Note: the PDK is modified. The flow below ran on IHP SG13G2 with a modified .lib file, in which the cells' delays, pin capacitances and power were randomly rescaled. The results are therefore not those of the original IHP SG13G2. The other PDK files (.lef, .gds, wire RC) are unchanged.

[src/rtl/sample_clock_gen.sv]
// rtl/sample_clock_gen.sv - sample clock divider with ADC/DAC gating and wrapping sample address
module sample_clock_gen #(
    parameter int HALF_DIV = 3125,
    parameter int CNT_W    = 12,
    parameter int FF_SHIFT = 1,
    parameter int ADDR_W   = 16,
    parameter int ADDR_MAX = 65535
) (
    input  logic              Clk,
    input  logic              Rst,
    input  logic [2:0]        State,
    input  logic              AddrClr,
    output logic              Clk1,
    output logic              ClkAD,
    output logic              ClkDA,
    output logic              SampleStb,
    output logic [ADDR_W-1:0] Addr,
    output logic              AddrWrap,
    output logic              Busy
);

    localparam logic [2:0] MODE_IDLE = 3'b000;
    localparam logic [2:0] MODE_REC  = 3'b001;
    localparam logic [2:0] MODE_PLAY = 3'b100;
    localparam logic [2:0] MODE_FF   = 3'b110;
    localparam logic [2:0] MODE_REW  = 3'b111;

    localparam logic [CNT_W-1:0]  LAST_NORM = CNT_W'(HALF_DIV - 1);
    localparam logic [CNT_W-1:0]  LAST_FAST = CNT_W'((HALF_DIV >> FF_SHIFT) - 1);
    localparam logic [ADDR_W-1:0] ADDR_LAST = ADDR_W'(ADDR_MAX);

    logic [2:0]        r_mode;
    logic [CNT_W-1:0]  r_cnt;
    logic              r_clk1;
    logic              r_clk_ad;
    logic              r_clk_da;
    logic              r_stb;
    logic [ADDR_W-1:0] r_addr;
    logic              r_wrap;
    logic              r_busy;

    logic [2:0]        w_state_dec;
    logic              w_active;
    logic [2:0]        w_eff_mode;
    logic [CNT_W-1:0]  w_last_cnt;
    logic              w_terminal;
    logic [2:0]        w_mode_nxt;
    logic              w_clk1_nxt;
    logic              w_ad_nxt;
    logic              w_da_nxt;
    logic              w_stb_nxt;

    always_comb begin
        w_state_dec = MODE_IDLE;
        case (State)
            MODE_REC, MODE_PLAY, MODE_FF, MODE_REW: w_state_dec = State;
            default:                                w_state_dec = MODE_IDLE;
        endcase
    end

    // Divisor follows the latched mode; from idle the incoming mode sets it straight away
    always_comb begin
        w_active   = (w_state_dec != MODE_IDLE);
        w_eff_mode = (r_mode == MODE_IDLE) ? w_state_dec : r_mode;
        w_last_cnt = (w_eff_mode == MODE_FF || w_eff_mode == MODE_REW) ? LAST_FAST : LAST_NORM;
        w_terminal = w_active && (r_cnt >= w_last_cnt);
    end

    always_ff @(posedge Clk or posedge Rst) begin
        if (Rst) begin
            r_mode <= MODE_IDLE;
        end else begin
            r_mode <= w_mode_nxt;
        end
    end

    always_comb begin
        w_mode_nxt = r_mode;
        if (!w_active) begin
            w_mode_nxt = MODE_IDLE;
        end else if (r_mode == MODE_IDLE || w_terminal) begin
            w_mode_nxt = w_state_dec;
        end
    end

    always_comb begin
        w_clk1_nxt = w_terminal ? ~r_clk1 : r_clk1;
        w_ad_nxt   = (w_mode_nxt == MODE_REC) && w_clk1_nxt;
        w_da_nxt   = (w_mode_nxt == MODE_PLAY || w_mode_nxt == MODE_FF ||
                      w_mode_nxt == MODE_REW) && w_clk1_nxt;
        w_stb_nxt  = w_terminal && !r_clk1;
    end

    // Idle freezes the count and Clk1 so a resume continues the same half period
    always_ff @(posedge Clk or posedge Rst) begin
        if (Rst) begin
            r_cnt    <= '0;
            r_clk1   <= 1'b0;
            r_clk_ad <= 1'b0;
            r_clk_da <= 1'b0;
            r_stb    <= 1'b0;
            r_busy   <= 1'b0;
        end else begin
            if (w_active) begin
                r_cnt <= w_terminal ? '0 : r_cnt + CNT_W'(1);
            end
            r_clk1   <= w_clk1_nxt;
            r_clk_ad <= w_ad_nxt;
            r_clk_da <= w_da_nxt;
            r_stb    <= w_stb_nxt;
            r_busy   <= (w_mode_nxt != MODE_IDLE);
        end
    end

    always_ff @(posedge Clk or posedge Rst) begin
        if (Rst) begin
            r_addr <= '0;
            r_wrap <= 1'b0;
        end else if (AddrClr) begin
            r_addr <= '0;
            r_wrap <= 1'b0;
        end else if (r_stb) begin
            if (r_mode == MODE_REW) begin
                r_wrap <= (r_addr == '0);
                r_addr <= (r_addr == '0) ? ADDR_LAST : r_addr - ADDR_W'(1);
            end else begin
                r_wrap <= (r_addr == ADDR_LAST);
                r_addr <= (r_addr == ADDR_LAST) ? '0 : r_addr + ADDR_W'(1);
            end
        end else begin
            r_wrap <= 1'b0;
        end
    end

    assign Clk1      = r_clk1;
    assign ClkAD     = r_clk_ad;
    assign ClkDA     = r_clk_da;
    assign SampleStb = r_stb;
    assign Addr      = r_addr;
    assign AddrWrap  = r_wrap;
    assign Busy      = r_busy;

endmodule
[config.mk]
export PLATFORM = ihp-sg13g2
export DESIGN_NAME = sample_clock_gen
export DESIGN_NICKNAME = d
export VERILOG_FILES = /design/src/rtl/sample_clock_gen.sv
export SDC_FILE = /design/constraint.sdc
export NUM_CORES = 1
export LEC_CHECK = 0
export BUFFER_PORTS_ARGS = -buffer_cell sg13g2_buf_1
export CAP_MARGIN = 40
export CORE_MARGIN = 24
export CORE_UTILIZATION = 35
export CTS_BUF_LIST = sg13g2_buf_8
export CTS_CLUSTER_SIZE = 6
export DETAILED_ROUTE_END_ITERATION = 10
export LIB_FILES = /design/modified/sg13g2_stdcell_typ_1p20V_25C.lib
export PLACE_DENSITY = 0.62
export SYNTH_ARGS = -nofsm -noshare
export SYNTH_HDL_FRONTEND = slang
export SYNTH_SLANG_ARGS = --single-unit
[constraint.sdc]
create_clock -name Clk -period 1.6 [get_ports Clk]
set_clock_uncertainty 0.2 [all_clocks]
set_input_delay 0 -clock Clk [delete_from_list [all_inputs] [get_ports Clk]]
set_output_delay 0 -clock Clk [all_outputs]
set_load 0.05 [all_outputs]
[ihp-sg13g2_excerpts/config.mk]
# Excerpt of ihp-sg13g2/config.mk
# The design's config.mk overrides what is set with ?=.
export DONT_USE_CELLS += \
sg13g2_lgcp_1 \
sg13g2_sighold \
sg13g2_slgcp_1 \
sg13g2_dfrbp_2
export IO_PLACER_V ?= Metal2
export IO_PLACER_H ?= Metal3
export CORE_MARGIN ?= 17.5
export PLACE_DENSITY ?= 0.65
export MIN_ROUTING_LAYER    ?= Metal2
export MAX_ROUTING_LAYER    ?= Metal5
[ihp-sg13g2_excerpts/tech.lef]
# Excerpt of ihp-sg13g2/lef/sg13g2_tech.lef
LAYER Metal1
  TYPE ROUTING ;
  DIRECTION HORIZONTAL ;
  PITCH 0.42 ;
  WIDTH 0.16 ;
END Metal1
LAYER Metal2
  TYPE ROUTING ;
  DIRECTION VERTICAL ;
  PITCH 0.48 ;
  WIDTH 0.20 ;
END Metal2
LAYER Metal3
  TYPE ROUTING ;
  DIRECTION HORIZONTAL ;
  PITCH 0.42 ;
  WIDTH 0.20 ;
END Metal3
LAYER Metal4
  TYPE ROUTING ;
  DIRECTION VERTICAL ;
  PITCH 0.48 ;
  WIDTH 0.20 ;
END Metal4
LAYER Metal5
  TYPE ROUTING ;
  DIRECTION HORIZONTAL ;
  PITCH 0.42 ;
  WIDTH 0.20 ;
END Metal5
# Excerpt of ihp-sg13g2/lef/sg13g2_stdcell.lef
SITE CoreSite
  CLASS CORE ;
  SIZE 0.48 BY 3.78 ;
END CoreSite
[ihp-sg13g2_excerpts/setRC.tcl]
# Excerpt of ihp-sg13g2/setRC.tcl
# kohm/um and pF/um, for estimates until the routed wires are extracted.
set_layer_rc -layer Metal2 -resistance 2.53519E-03 -capacitance 1.69121E-04
set_layer_rc -layer Metal3 -resistance 1.54329E-03 -capacitance 1.82832E-04
set_layer_rc -layer Metal4 -resistance 6.31424E-04 -capacitance 1.66454E-04
set_layer_rc -layer Metal5 -resistance 6.84051E-04 -capacitance 8.57431E-05
set_wire_rc -signal -resistance 2.07259E-03 -capacitance 1.73072E-04
set_wire_rc -clock -resistance 2.48603E-03 -capacitance 1.44812E-04
[ihp-sg13g2_excerpts/modified/cells.lib]
/* Modified .lib (not the original IHP SG13G2 values) */
/* An excerpt, not the whole library; the values are the modified ones that the flow read. It holds,
   for a selection of cell families, the type with the most total area after synthesis (run 1). It
   also covers part of the worst setup path after layout (run 1). Delay tables are given for some
   arcs of that path, cut to the rows and columns near its slews and loads. Where several tables fit
   an arc's edges, the slowest sets its delay; tables that set no delay on this path are left out.
   The other tables are samples, cut to their first index points. Other cells, attributes and tables
   are omitted. */
/* /design/modified/sg13g2_stdcell_typ_1p20V_25C.lib (modified) */
library (sg13g2_stdcell_typ_1p20V_25C) {
  delay_model : table_lookup;
  capacitive_load_unit (1,pf);
  leakage_power_unit : "1pW";
  time_unit : "1ns";
  voltage_unit : "1V";
  input_threshold_pct_fall : 50;
  input_threshold_pct_rise : 50;
  nom_voltage : 1.2;
  output_threshold_pct_fall : 50;
  output_threshold_pct_rise : 50;
  slew_lower_threshold_pct_fall : 20;
  slew_lower_threshold_pct_rise : 20;
  slew_upper_threshold_pct_fall : 80;
  slew_upper_threshold_pct_rise : 80;
  power_lut_template (POWER_7x7ds1) {
    variable_1 : input_transition_time;
    variable_2 : total_output_net_capacitance;
  }
  lu_table_template (TIMING_DELAY_7x7ds1) {
    variable_1 : input_net_transition;
    variable_2 : total_output_net_capacitance;
  }
  power_lut_template (passive_POWER_7x1ds1) {
    variable_1 : input_transition_time;
  }
  cell (sg13g2_a21oi_1) {
    area : 9.072;
    cell_leakage_power : 42.3565;
    pin (Y) {
      direction : "output";
      function : "!((A1*A2)+B1)";
      max_capacitance : 0.3;
      timing () {
        related_pin : "A1";
        timing_sense : negative_unate;
        timing_type : combinational;
        cell_rise (TIMING_DELAY_7x7ds1) {
          index_1 ("0.0966, 0.174");
          index_2 ("0.001, 0.0234, 0.039");
          values ( \
            "0.0719213, 0.20905, 0.298603", \
            "0.0858692, 0.236067, 0.326759" \
          );
        }
      }
    }
    pin (A1) {
      direction : "input";
      capacitance : 0.00226044;
    }
    pin (A2) {
      direction : "input";
      capacitance : 0.00228712;
    }
    pin (B1) {
      direction : "input";
      capacitance : 0.00215872;
    }
  }
  cell (sg13g2_and2_1) {
    area : 9.072;
    cell_leakage_power : 67.4289;
    pin (X) {
      direction : "output";
      function : "(A*B)";
      max_capacitance : 0.3;
      timing () {
        related_pin : "A";
        timing_sense : positive_unate;
        timing_type : combinational;
        cell_rise (TIMING_DELAY_7x7ds1) {
          index_1 ("0.0186, 0.0966");
          index_2 ("0.001, 0.0234");
          values ( \
            "0.0583418, 0.118872", \
            "0.0866687, 0.148056" \
          );
        }
      }
    }
    pin (A) {
      direction : "input";
      capacitance : 0.0019832;
    }
    pin (B) {
      direction : "input";
      capacitance : 0.00197817;
    }
  }
  cell (sg13g2_buf_4) {
    area : 14.5152;
    cell_leakage_power : 219.28;
    pin (X) {
      direction : "output";
      function : "A";
      max_capacitance : 1.2;
      timing () {
        related_pin : "A";
        timing_sense : positive_unate;
        timing_type : combinational;
        cell_rise (TIMING_DELAY_7x7ds1) {
          index_1 ("0.0186, 0.0966, 0.174");
          index_2 ("0.001, 0.0936");
          values ( \
            "0.094956, 0.196272", \
            "0.150833, 0.253734", \
            "0.190372, 0.296588" \
          );
        }
      }
    }
    pin (A) {
      direction : "input";
      capacitance : 0.00381321;
    }
  }
  cell (sg13g2_dfrbpq_1) {
    area : 48.9888;
    cell_leakage_power : 342.046;
    pin (Q) {
      direction : "output";
      function : "IQ";
      max_capacitance : 0.3;
    }
    pin (CLK) {
      direction : "input";
      capacitance : 0.00243732;
      internal_power () {
        rise_power (passive_POWER_7x1ds1) {
          index_1 ("0.0186, 0.0966, 0.174");
          values ( \
            "0.0141399, 0.0136454, 0.0136792" \
          );
        }
      }
    }
    pin (D) {
      direction : "input";
      capacitance : 0.00124927;
    }
    pin (RESET_B) {
      direction : "input";
      capacitance : 0.00447626;
    }
    ff (IQ,IQN) {
      clear : "RESET_B'";
      clocked_on : "CLK";
      next_state : "D";
    }
  }
  cell (sg13g2_dfrbpq_2) {
    area : 50.8032;
    pin (Q) {
      direction : "output";
      function : "IQ";
      max_capacitance : 0.6;
      timing () {
        related_pin : "CLK";
        timing_sense : non_unate;
        timing_type : rising_edge;
        cell_rise (TIMING_DELAY_7x7ds1) {
          index_1 ("0.0186, 0.0966");
          index_2 ("0.001, 0.0468");
          values ( \
            "0.174178, 0.248815", \
            "0.213229, 0.287856" \
          );
        }
      }
    }
    pin (CLK) {
      direction : "input";
      capacitance : 0.00244557;
    }
    pin (D) {
      direction : "input";
      capacitance : 0.00125249;
    }
    pin (RESET_B) {
      direction : "input";
      capacitance : 0.00451503;
    }
    ff (IQ,IQN) {
      clear : "RESET_B'";
      clocked_on : "CLK";
      next_state : "D";
    }
  }
  cell (sg13g2_inv_1) {
    area : 5.4432;
    cell_leakage_power : 34.0217;
    pin (Y) {
      direction : "output";
      function : "!(A)";
      max_capacitance : 0.3;
      timing () {
        related_pin : "A";
        timing_sense : negative_unate;
        timing_type : combinational;
        cell_rise (TIMING_DELAY_7x7ds1) {
          index_1 ("0.0186, 0.0966");
          index_2 ("0.001, 0.0234, 0.039");
          values ( \
            "0.0269398, 0.111215, 0.167859", \
            "0.0521818, 0.166866, 0.225768" \
          );
        }
      }
    }
    pin (A) {
      direction : "input";
      capacitance : 0.00240866;
    }
  }
  cell (sg13g2_mux2_1) {
    area : 18.144;
    cell_leakage_power : 115.779;
    pin (X) {
      direction : "output";
      function : "(!S*A0)+(S*A1)";
      max_capacitance : 0.3;
      timing () {
        related_pin : "S";
        timing_sense : negative_unate;
        timing_type : combinational;
        when : "(A0 * !A1)";
        cell_fall (TIMING_DELAY_7x7ds1) {
          index_1 ("0.0186, 0.0966, 0.174");
          index_2 ("0.001, 0.0234");
          values ( \
            "0.182961, 0.270183", \
            "0.227029, 0.314156", \
            "0.255111, 0.342082" \
          );
        }
      }
    }
    pin (A0) {
      direction : "input";
      capacitance : 0.00194638;
    }
    pin (A1) {
      direction : "input";
      capacitance : 0.00201923;
    }
    pin (S) {
      direction : "input";
      capacitance : 0.00353522;
    }
  }
  cell (sg13g2_nand3_1) {
    area : 9.072;
    cell_leakage_power : 53.1827;
    pin (Y) {
      direction : "output";
      function : "!(A*B*C)";
      max_capacitance : 0.3;
    }
    pin (A) {
      direction : "input";
      capacitance : 0.00207343;
    }
    pin (B) {
      direction : "input";
      capacitance : 0.00216683;
    }
    pin (C) {
      direction : "input";
      capacitance : 0.002145;
    }
  }
  cell (sg13g2_nand4_1) {
    area : 10.8864;
    pin (Y) {
      direction : "output";
      function : "!(A*B*C*D)";
      max_capacitance : 0.3;
      timing () {
        related_pin : "C";
        timing_sense : negative_unate;
        timing_type : combinational;
        cell_fall (TIMING_DELAY_7x7ds1) {
          index_1 ("0.0186, 0.0966");
          index_2 ("0.001, 0.0234");
          values ( \
            "0.106906, 0.347104", \
            "0.141534, 0.387588" \
          );
        }
      }
    }
    pin (A) {
      direction : "input";
      capacitance : 0.00206714;
    }
    pin (B) {
      direction : "input";
      capacitance : 0.00216744;
    }
    pin (C) {
      direction : "input";
      capacitance : 0.00218093;
    }
    pin (D) {
      direction : "input";
      capacitance : 0.00215952;
    }
  }
  cell (sg13g2_nor2_1) {
    area : 7.2576;
    cell_leakage_power : 50.5833;
    pin (Y) {
      direction : "output";
      function : "!(A+B)";
      max_capacitance : 0.3;
      internal_power () {
        related_pin : "B";
        rise_power (POWER_7x7ds1) {
          index_1 ("0.0186, 0.0966");
          index_2 ("0.001, 0.0234");
          values ( \
            "0.00377877, 0.00448555", \
            "0.00363766, 0.00405706" \
          );
        }
      }
    }
    pin (A) {
      direction : "input";
      capacitance : 0.00261498;
    }
    pin (B) {
      direction : "input";
      capacitance : 0.00251039;
    }
  }
  cell (sg13g2_nor3_2) {
    area : 16.3296;
    pin (Y) {
      direction : "output";
      function : "!(A+B+C)";
      max_capacitance : 0.6;
      timing () {
        related_pin : "B";
        timing_sense : negative_unate;
        timing_type : combinational;
        cell_rise (TIMING_DELAY_7x7ds1) {
          index_1 ("0.0966, 0.174, 0.3294");
          index_2 ("0.001, 0.0468");
          values ( \
            "0.0919209, 0.307443", \
            "0.106919, 0.334415", \
            "0.125472, 0.385916" \
          );
        }
      }
    }
    pin (A) {
      direction : "input";
      capacitance : 0.00495333;
    }
    pin (B) {
      direction : "input";
      capacitance : 0.00494655;
    }
    pin (C) {
      direction : "input";
      capacitance : 0.00479179;
    }
  }
  cell (sg13g2_o21ai_1) {
    area : 9.072;
    cell_leakage_power : 97.5128;
    pin (Y) {
      direction : "output";
      function : "!((A1+A2)*B1)";
      max_capacitance : 0.3;
      timing () {
        related_pin : "A1";
        timing_sense : negative_unate;
        timing_type : combinational;
        cell_rise (TIMING_DELAY_7x7ds1) {
          index_1 ("0.0186, 0.0966, 0.174");
          index_2 ("0.001, 0.0234");
          values ( \
            "0.0755309, 0.252699", \
            "0.107744, 0.289316", \
            "0.128689, 0.320654" \
          );
        }
      }
    }
    pin (A1) {
      direction : "input";
      capacitance : 0.00323669;
    }
    pin (A2) {
      direction : "input";
      capacitance : 0.00320698;
    }
    pin (B1) {
      direction : "input";
      capacitance : 0.00308124;
    }
  }
  cell (sg13g2_or4_1) {
    area : 14.5152;
    cell_leakage_power : 98.0461;
    pin (X) {
      direction : "output";
      function : "(A+B+C+D)";
      max_capacitance : 0.3;
      timing () {
        related_pin : "A";
        timing_sense : positive_unate;
        timing_type : combinational;
        cell_rise (TIMING_DELAY_7x7ds1) {
          index_1 ("0.0186, 0.0966");
          index_2 ("0.001, 0.0234");
          values ( \
            "0.090517, 0.183836", \
            "0.148244, 0.241358" \
          );
        }
      }
    }
    pin (A) {
      direction : "input";
      capacitance : 0.00194089;
    }
    pin (B) {
      direction : "input";
      capacitance : 0.00187286;
    }
    pin (C) {
      direction : "input";
      capacitance : 0.00184829;
    }
    pin (D) {
      direction : "input";
      capacitance : 0.00178672;
    }
  }
  cell (sg13g2_xnor2_1) {
    area : 14.5152;
    cell_leakage_power : 146.075;
    pin (Y) {
      direction : "output";
      function : "!(A^B)";
      max_capacitance : 0.3;
      timing () {
        related_pin : "A";
        timing_sense : non_unate;
        timing_type : combinational;
        cell_rise (TIMING_DELAY_7x7ds1) {
          index_1 ("0.0186, 0.0966");
          index_2 ("0.001, 0.0234");
          values ( \
            "0.0652753, 0.223698", \
            "0.0983254, 0.2623" \
          );
        }
      }
      internal_power () {
        related_pin : "B";
        rise_power (POWER_7x7ds1) {
          index_1 ("0.0186, 0.0966, 0.174");
          index_2 ("0.001, 0.0234");
          values ( \
            "0.0121706, 0.01212", \
            "0.0116547, 0.0118959", \
            "0.0116633, 0.0119173" \
          );
        }
      }
    }
    pin (A) {
      direction : "input";
      capacitance : 0.00545314;
    }
    pin (B) {
      direction : "input";
      capacitance : 0.00493566;
    }
  }
}
(results with the modified .lib)
## Cells and area after synthesis (run 1), for the excerpt's cell types

Instances and area:

| cell type | count | area of all instances (um^2) |
|---|---|---|
| dfrbpq_1 | 37 | 1812.6 |
| nor2_1 | 32 | 232.2 |
| xnor2_1 | 12 | 174.2 |
| mux2_1 | 9 | 163.3 |
| and2_1 | 17 | 154.2 |
| o21ai_1 | 15 | 136.1 |
| a21oi_1 | 13 | 117.9 |
| nand3_1 | 11 | 99.8 |
| nand4_1 | 8 | 87.1 |
| inv_1 | 14 | 76.2 |
| nor3_2 | 3 | 49.0 |
| buf_4 | 3 | 43.5 |
| or4_1 | 3 | 43.5 |
| other types (19) | 81 | 850.7 |
| all cells | 258 | 4040.4 |

## Slew, load and delay along the final worst setup path (run 1)

Loads are pin plus wire capacitance. Wire resistance can move a delay away from a plain table lookup.

| start of the path | value |
|---|---|
| path kind | register to register |
| launch clock arrival | 0.2436 ns |

Arcs:

| cell type | pins | edges | wire delay to the input (ns) | slew at the input (ns) | fanout | load (pF) | arc delay (ns) | output arrival (ns) |
|---|---|---|---|---|---|---|---|---|
| dfrbpq_2 | CLK -> Q | rise -> rise | 0.0000 | 0.0361 | 6 | 0.0215 | 0.2163 | 0.4599 |
| nand4_1 | C -> Y | rise -> fall | 0.0002 | 0.0578 | 3 | 0.0148 | 0.2743 | 0.7343 |
| nor3_2 | B -> Y | fall -> rise | 0.0002 | 0.2611 | 4 | 0.0172 | 0.2044 | 0.9389 |
| nand4_1 | B -> Y | rise -> fall | 0.0002 | 0.1660 | 2 | 0.0054 | 0.2048 | 1.1439 |
| a21oi_1 | A1 -> Y | fall -> rise | 0.0000 | 0.1513 | 1 | 0.0050 | 0.1076 | 1.2515 |
| mux2_1 | S -> X | rise -> fall | 0.0000 | 0.0824 | 1 | 0.0016 | 0.2215 | 1.4730 |

| at the end point | value |
|---|---|
| arrival time | 1.4730 ns |
| required time | 1.5223 ns |
| path slack | 0.0493 ns |

(results with the modified .lib)
==> metrics.md, run 1 <==
| Metric | Value |
|---|---|
| Slew Viols, Final | `0` |
| P per Cell Area | `771 nW/µm²` |
| Distinct cell type count after synthesis | `32` |
| Root Buffer | `buf_8` |
| CTS tree | `built` |
| Pin count of the biggest net entering global routing | `9` |
| WS Path Type | `flop to flop` |
| Setup TNS | `0 ns` |
| Routed Metal3 length | `3360 µm` |
| Slew margin rel. | `0.873` |
| Max-Cap Viols | `0` |
| Fill count | `687` |
| H-tree depth | `3` |
| Hold-critical path depth | `4` |
| Yosys warnings | `1` |
| DRT Wirelength | `7540 µm` |
| FF-to-FF setup slack | `0.05 ns` |
| Commonest register cell after synthesis | `dfrbpq_1` |
| Hold_sp | `State[2]` |
| Routed vias | `1962` |
| Endpoints failing setup | `0` |
| Initial antenna violation count | `0` |
| Worst path cell trace | `nand4_1 -> nor3_2 -> nand4_1 -> a21oi_1 -> mux2_1` |
| Nets@finish | `328` |
| Clk pin slew, worst setup/hold paths | `0.04 ns` |
| Crit path max fanout | `6` |
| Avg Vias per Cell | `6.00` |
| Share of cells above drive strength 1 | `0.0887` |
| Initial DRT Pass Iterations | `4` |
| Synth Register Bits | `37` |
| Status | `finished clean` |
| Total global-route track usage | `0.0451` |
| Gpl congestion | `0.503` |
| Critical R2R Capture | `Addr[15]` |
| RSZ-0062 raised after global routing | `true` |
| Max layer used | `Metal4` |
| DRT iter0 DRCs | `144` |
| Placed wire-length estimate | `5610 µm` |
| Syn-to-layout area delta | `18.2%` |
| Clock sink total | `37` |
| Worst Setup End Kind | `flop` |
| Crit start category | `flop` |
| Leak pwr | `0.175 µW` |
| CP max-delay cell | `nand4_1` |
| Fin cells | `327` |
| Most used cell, CP | `nand4_1` |
| CTS max path bufs | `2` |
| Fmax achieved | `0.645 GHz` |
| Register area share after synthesis | `0.449` |
| Tapcells | `0` |
| Metal4 wire len | `152 µm` |
| Overflow after GRT | `0` |
| Cell Rows | `27` |
| Initial core utilization | `0.370` |
| Core area | `10900 µm²` |
| Drt drc | `0` |
| Fin crit period | `1.55 ns` |
| Synth top area share | `0.449` |
| Leading area contributor after synthesis | `dfrbpq_1` |
| First-pass GRT wire length | `12200 µm` |
| TritonCTS Buffers | `9` |
| Max-fanout violation count | `0` |
| Worst Reg-to-Reg Cells | `5` |
| Worst-margin pin slew | `0.319 ns` |
| Dpl cell area | `4350 µm²` |
| Die area | `24200 µm²` |
| Placed Instances | `298` |
| Metal2 wire length | `4030 µm` |
| Syn Area/Cell | `15.7 µm²` |
| Synth Cell Area | `4040 µm²` |
| Period utilization | `0.969` |
| Vias in the first global route | `2040` |
| Hold Vio Cnt, Final | `0` |
| Die Y | `155 µm` |
| Clock Latency Late Sink | `0.25 ns` |
| Finished Cell Area | `4780 µm²` |
| Antenna fix cells | `0` |
| RR Startpoint | `Addr[2]` |
| Io pins | `28` |
| IO buf count | `27` |
| Min-delay worst type | `input port to flop` |
| Routed Antenna Nets | `0` |
| Critical path arrival | `1.47 ns` |
| Die W | `155 µm` |
| Worst path required time | `1.52 ns` |
| Net Count, Synth | `264` |
| VDD IR max | `5660 µV` |
| Hold path endpoint | `r_mode[1]` |
| Ranking of synthesized cells by area | `dfrbpq_1, nor2_1, xnor2_1, mux2_1, and2_1` |
| Avg WL per Cell | `23.1 µm` |
| Slowest stage delay, CP | `0.27 ns` |
| Syn Inst Count | `258` |
layout by cell type (no fill, tap or decap):
cell type / count
buf_1: 52
nor2_1: 32
dfrbpq_1: 29
inv_1: 21
and2_1: 17
o21ai_1: 15
a21oi_1: 13
xnor2_1: 12
nand3_1: 11
nor3_1: 11
buf_8: 10
nand2_1: 9
mux2_1: 9
dfrbpq_2: 8
nand4_1: 8
xor2_1: 7
a22oi_1: 7
nor4_1: 7
dlygate4sd3_1: 7
nand2b_1: 6
nor2b_1: 5
nor3_2: 4
a21o_1: 4
or4_1: 3
or3_1: 3
or2_1: 3
nand3b_1: 3
and3_1: 2
nor4_2: 2
buf_4: 2
nand2b_2: 1
inv_4: 1
a221oi_1: 1
and4_1: 1
buf_2: 1
critical path, delay by kind of cell (launching register included):
kind | cells | cell delay [ns]
muxes | 1 | 0.22
and+or+nand+nor | 3 | 0.67
AOI/OAI and AO/OA | 1 | 0.11
DFF | 1 | 0.22
report_power, final:
| group | internal [µW] | switching (µW) |
|---|---|---|
| logic | 341 | 237 |
| registers | 1910 | 110 |
| clock network | 835 | 252 |
sequential cells by signal, summed over array words and instances, names as in the netlist:
name and cells:
r_mode 3, Clk1 1, Busy 1, ClkAD 1
Addr 16, SampleStb 1, r_cnt 12, ClkDA 1
AddrWrap 1
cell usage after synthesis, drive strengths merged, types with 3 or more instances:
cell / instances
a21o: 4
nand2b: 7
o21ai: 15
xor2: 7
nand4: 8
nand3: 11
and2: 17
inv: 15
dfrbpq: 37
nand2: 9
buf: 10
nor2: 32
nor3: 15
or2: 3
nor4: 9
mux2: 9
nor2b: 5
a22oi: 7
or3: 3
xnor2: 12
nand3b: 3
a21oi: 13
or4: 3
metrics by stage:
| step | hold slack, ns | power [µW] | utilization | worst slack [ns] |
|---|---|---|---|---|
| after global placement | 0.0814 | 2580 | 0.398 | 0.0852 |
| after detailed placement | 0.0914 | 2590 | 0.398 | 0.0628 |
| final | 0.0163 | 3680 | 0.437 | 0.0493 |
| after global routing | 0.0158 | 3830 | 0.437 | -0.0664 |
| after floorplan | -0.0727 | 2460 | - | 0.0251 |
| after CTS | 0.00156 | 3700 | 0.432 | 0.0358 |
worst max-delay path by stage:
stage | slack [ns] | to | depth (start not counted) | start
4_1_cts | 0.04 | Addr[15] | 5 | Addr[4]
6_report | 0.05 | Addr[15] | 5 | Addr[2]
2_1_floorplan | 0.03 | Addr[15] | 5 | Addr[8]
3_5_place_dp | 0.06 | Addr[15] | 5 | Addr[4]
3_3_place_gp | 0.09 | Addr[15] | 5 | Addr[4]
5_1_grt | -0.07 | Addr[15] | 5 | Addr[2]
routing by layer:
layer / track usage / vias up
Metal1: - / 1063
Metal2: 0.111 / 871
Metal3: 0.0737 / 28
Metal4: 0 / 0
Metal5: 0 / -
cell type report:
type | instances | area [µm²] | share of cell area
clock buffers | 9 | 212 | 0.0444
flip-flops and latches | 37 | 1830 | 0.382
repair buffers | 63 | 553 | 0.116
inverters | 15 | 87.1 | 0.0182
multi-input cells | 196 | 2060 | 0.431
clock inverters | 7 | 38.1 | 0.00798
kinds of logic (layout without fill, tap and decap cells):
logic type             after synthesis  in the layout  share of synthesized area
AND/OR/NAND/NOR                    128            128                      0.299
AO/OA/AOI/OAI                       40             40                     0.0978
flip-flops                          37             37                      0.449
buffers and inverters               25             94                     0.0463
XOR/XNOR                            19             19                     0.0683
multiplexers                         9              9                     0.0404
what timing repair did:
| action | CTS | global route |
|---|---|---|
| resized for setup | 0 | 2 |
| hold buffers | 7 | 0 |
| setup buffers | 0 | 7 |
| hold endpoints to repair | 12 | 0 |
| endpoints found under the setup margin | 0 | 12 |
No activity file was read; power rests on OpenSTA's default activity.
==> run 2, diff against run 1 <==
CORE_UTILIZATION = 25   (was 35)
PLACE_DENSITY = 0.49   (was 0.62)
(results with the modified .lib)
==> run 2 against run 1 <==
Sequential power barely moved. Cell count rose by 4.3%. Largest cell class unchanged. Fmax fell by 2.9%. Critical path type unchanged. Utilization fell by 12 points. Flip-flop and latch count did not move. Sequential share of layout area fell by 0.77 points. Power rose by 1.6%. Clock power barely moved.
==> metrics.md, run 2 (synthesis gave the netlist of run 1 again) <==
| Metric | Value |
|---|---|
| Pin count of the biggest net entering global routing | `9` |
| Core area | `15300 µm²` |
| Drt drc | `0` |
| Placed Instances | `308` |
| Cell Rows | `32` |
| First-pass GRT wire length | `12800 µm` |
| Slew margin rel. | `0.865` |
| Routed Antenna Nets | `0` |
| Placed wire-length estimate | `6060 µm` |
| Metal4 wire len | `101 µm` |
| Syn-to-layout area delta | `20.7%` |
| Routed vias | `2025` |
| Dpl cell area | `4420 µm²` |
| Leak pwr | `0.282 µW` |
| DRT iter0 DRCs | `74` |
| Gpl congestion | `0.493` |
| Commonest non-fill, non-tap cells in the layout | `buf_1, nor2_1, dfrbpq_1, inv_1, and2_1` |
| Status | `finished clean` |
| Crit start category | `flop` |
| Avg Vias per Cell | `5.94` |
| TritonCTS Buffers | `9` |
| Tapcells | `0` |
| Commonest non-fill, non-tap cell in the layout | `buf_1` |
| Finished Cell Area | `4880 µm²` |
| Share of cells above drive strength 1 | `0.103` |
| Routed Metal3 length | `3660 µm` |
| Initial core utilization | `0.264` |
| Clk pin slew, worst setup/hold paths | `0.04 ns` |
| Overflow after GRT | `0` |
| Most used cell, CP | `nand4_1` |
| CTS tree | `built` |
| P per Cell Area | `768 nW/µm²` |
| Worst Path Buf+Inv | `0` |
| Worst Setup End Kind | `flop` |
| Crit path max fanout | `6` |
| Hold slack | `0.0212 ns` |
| Clock Latency Late Sink | `0.25 ns` |
| Critical path arrival | `1.53 ns` |
| RSZ-0062 raised after global routing | `true` |
| Max reg flops | `16` |
| DRT Wirelength | `7920 µm` |
| Worst path required time | `1.53 ns` |
| Initial DRT Pass Iterations | `4` |
| Avg WL per Cell | `23.2 µm` |
| Fmax achieved | `0.626 GHz` |
| Min-delay worst type | `input port to flop` |
| CTS max path bufs | `2` |
| Total global-route track usage | `0.0362` |
| Clock sink total | `37` |
| Period utilization | `0.998` |
| WS Path Type | `flop to flop` |
| FF-to-FF setup slack | `0.003 ns` |
| Fill count | `1061` |
| Die Y | `175 µm` |
| Max-Cap Viols | `0` |
| Die area | `30700 µm²` |
| Max-fanout violation count | `0` |
| Initial antenna violation count | `0` |
| Metal2 wire length | `4160 µm` |
| Die W | `175 µm` |
| CP max-delay cell | `nand4_1` |
| IO buf count | `27` |
| Antenna fix cells | `0` |
| H-tree depth | `3` |
| Worst-margin pin slew | `0.338 ns` |
| Endpoints failing setup | `0` |
| Fin cells | `341` |
| VDD IR max | `22700 µV` |
| Fin crit period | `1.60 ns` |
| Top delay family on crit path | `simple AND/OR/NAND/NOR gates` |
| Worst path cell trace | `nand4_1 -> nor3_2 -> nand4_1 -> a21oi_1 -> mux2_1` |
| Slew Viols, Final | `0` |
| Vias in the first global route | `2097` |
| Nets@finish | `342` |
| Root Buffer | `buf_8` |
| Slowest stage delay, CP | `0.28 ns` |
| Hold Vio Cnt, Final | `0` |
| Io pins | `28` |
run 2: path summary, 6_finish.rpt:
path	from	to	cells after the start
setup / recovery	Addr[6]	Addr[15]	5
hold / removal	State[0]	r_mode[2]	5
setup reg to reg	Addr[6]	Addr[15]	5
hold reg to reg	r_cnt[11]	r_cnt[11]	2
max in group asynchronous	Rst	ClkAD	5
min in group asynchronous	Rst	r_cnt[5]	3
run 2: area by class of cell:
| class | instances | area, µm² | share of cell area |
|---|---|---|---|
| Clock buffer | 9 | 212 | 0.0435 |
| Clock inverter | 7 | 38.1 | 0.00782 |
| Inverter | 15 | 87.1 | 0.0179 |
| Sequential cell | 37 | 1830 | 0.375 |
| Multi-Input combinational cell | 196 | 2050 | 0.421 |
| Timing Repair Buffer | 77 | 659 | 0.135 |
run 2: worst min-delay path, cell delays in order:
cell and delay, ns:
buf_1 0.09, nand2b_2 0.07, and2_1 0.12, o21ai_1 0.06
nand3_1 0.05
run 2: per-layer routing:
metal | GRT usage | vias up | part of all wire
Metal1 | - | 1091 | -
Metal2 | 0.0868 | 913 | 0.53
Metal3 | 0.0608 | 21 | 0.46
Metal4 | 0 | 0 | 0.013
Metal5 | 0 | - | 0
run 2: metrics by stage:
step                total power [µW]  utilization  setup TNS (ns)  setup slack [ns]
finish                          3740        0.318               0           0.00285
global route                    3880        0.318          -0.355            -0.108
CTS                             3740        0.313               0            0.0337
detailed placement              2630        0.288               0           0.00436
global placement                2620        0.288        -0.00277          -0.00277
floorplan                       2460            -               0            0.0251
run 2: repair_timing:
item | 4_1_cts | 5_1_grt
setup buffers | 1 | 9
endpoints found under the hold margin | 9 | 0
hold buffers | 7 | 0
setup endpoints to repair | 6 | 20
resized for setup | 0 | 6
pin swaps | 1 | 11
run 2: power breakdown:
group          internal [µW]  switching [µW]
sequential              1910             104
combinational            379             254
clock                    835             263
total                   3120             620
==> run 3, diff against run 2 <==
CORE_MARGIN = 17   (was 24)
PLACE_DENSITY = 0.38   (was 0.49)
(results with the modified .lib)
==> run 3 against run 2 <==
Non-clock buffer count rose by 8. Worst hold slack improved by 0.00092 ns. Register-to-register slack improved by 0.05 ns. Via count rose by 5.2%. Global-route usage is 0.90 points higher. Sequential share of layout area is 0.78 points lower. Design area rose by 2.2%. Count of clock-buffer cells in the layout did not move. Critical path type unchanged. Largest power group unchanged. Highest routed layer unchanged.
==> metrics.md, run 3 (synthesis gave the netlist of run 1 again) <==
| Metric | Value |
|---|---|
| Initial core utilization | `0.256` |
| Area of the multi-input gates | `2100 µm²` |
| Crit start category | `flop` |
| IO buf count | `27` |
| Nets@finish | `350` |
| P per Cell Area | `750 nW/µm²` |
| Max-Cap Viols | `0` |
| Worst path cell trace | `or3_1 -> nor3_2 -> buf_1 -> nand2_1 -> a21oi_1 -> mux2_1` |
| Pin count of the biggest net entering global routing | `9` |
| First-pass GRT wire length | `13500 µm` |
| Avg WL per Cell | `23.8 µm` |
| Core area | `15800 µm²` |
| Vias in the first global route | `2191` |
| Endpoints failing setup | `0` |
| Period utilization | `0.965` |
| Slowest stage delay, CP | `0.27 ns` |
| Reg area | `1830 µm²` |
| CP max-delay cell | `or3_1` |
| Root Buffer | `buf_8` |
| Antenna fix cells | `0` |
| Placed wire-length estimate | `6210 µm` |
| WS Path Type | `flop to flop` |
| Initial antenna violation count | `0` |
| Clock Latency Late Sink | `0.24 ns` |
| Fin cells | `349` |
| Hold Vio Cnt, Final | `0` |
| Fill count | `1077` |
| Max reg flops | `16` |
| Placed Instances | `312` |
| Slew Viols, Final | `0` |
| Max-fanout violation count | `0` |
| Commonest non-fill, non-tap cells in the layout | `buf_1, nor2_1, dfrbpq_1, inv_1, and2_1` |
| Commonest non-fill, non-tap cell in the layout | `buf_1` |
| Critical path arrival | `1.47 ns` |
| Min-delay worst type | `input port to flop` |
| TritonCTS Buffers | `9` |
| Cell Rows | `33` |
| DRT Wirelength | `8290 µm` |
| CTS max path bufs | `2` |
| Initial DRT Pass Iterations | `4` |
| Worst-margin pin slew | `0.370 ns` |
| Io pins | `28` |
| Overflow after GRT | `0` |
| VDD IR max | `9930 µV` |
| DRT iter0 DRCs | `78` |
| Drt drc | `0` |
| Clk pin slew, worst setup/hold paths | `0.04 ns` |
| Share of cells above drive strength 1 | `0.109` |
| Total global-route track usage | `0.0452` |
| Slew margin rel. | `0.852` |
| Routed Antenna Nets | `0` |
| Tapcells | `0` |
| Status | `finished clean` |
| Crit path max fanout | `6` |
| Leak pwr | `0.292 µW` |
| H-tree depth | `3` |
| CTS tree | `built` |
| Fmax achieved | `0.648 GHz` |
| Syn-to-layout area delta | `23.3%` |
| Avg Vias per Cell | `6.11` |
| Gpl congestion | `0.459` |
| Fin crit period | `1.54 ns` |
| Die W | `161 µm` |
| Top delay family on crit path | `simple AND/OR/NAND/NOR gates` |
| RSZ-0062 raised after global routing | `true` |
| Die area | `26000 µm²` |
| Tot Pwr | `3740 µW` |
| Worst path required time | `1.52 ns` |
| Routed vias | `2131` |
| Worst Path Buf+Inv | `1` |
| Clock sink total | `37` |
| Worst Setup End Kind | `flop` |
| Die Y | `161 µm` |
==> run 3: cell type report <==
cell class | count | area share
Multi-Input combinational cell | 196 | 0.421
Sequential cell | 37 | 0.367
Timing Repair Buffer | 85 | 0.145
Clock buffer | 9 | 0.0426
Inverter | 15 | 0.0175
Clock inverter | 7 | 0.00764
==> run 3: final timing paths <==
check	endpoint	startpoint	cells past startpoint	slack, ns
worst max-delay path	Addr[13]	Addr[1]	6	0.06
worst min-delay path	r_mode[1]	State[2]	5	0.02
worst max register to register	Addr[13]	Addr[1]	6	0.06
worst min register to register	r_cnt[11]	r_cnt[11]	2	0.10
max in group asynchronous	Addr[5]	Rst	5	0.27
min in group asynchronous	Busy	Rst	3	0.40
==> run 3: per-layer routing <==
layer / global-route usage / wire, µm / part of all wire / vias to the layer above
Metal1: - / - / - / 1105
Metal5: 0 / 0 / 0 / -
Metal4: 0.00139 / 202 / 0.024 / 0
Metal2: 0.107 / 4240 / 0.51 / 992
Metal3: 0.0762 / 3850 / 0.46 / 34
==> run 3: metrics by stage <==
stage	setup slack, ns	hold WS, ns	util	cell area, µm²	TNS, ns
6_report	0.0563	0.0222	0.315	4980	0
5_1_grt	-0.0638	0.0777	0.315	4980	-0.162
4_1_cts	0.0121	0.0170	0.306	4830	0
3_5_place_dp	0.0351	0.0927	0.281	4450	0
3_3_place_gp	0.0371	0.0906	0.281	4450	0
2_1_floorplan	0.0251	-0.0727	-	4060	0
==> run 3: tightest hold or removal path, delay by kind of cell <==
family / cells / cell delay [ns]
AO/OA/AOI/OAI: 1 / 0.05
buffers and inverters: 1 / 0.12
AND/OR/NAND/NOR: 3 / 0.24
==> run 3: power by group <==
group	internal (µW)	total (µW)	switching (µW)
Combinational	365	609	243
Clock	836	1100	267
Sequential	1910	2030	117
==> run 3: repair_timing <==
| action | in CTS | in global routing |
|---|---|---|
| hold buffers | 8 | 1 |
| gates resized for setup | 0 | 11 |
| endpoints found under the setup margin | 0 | 19 |
| setup buffers | 0 | 13 |
| hold endpoints to repair | 10 | 1 |
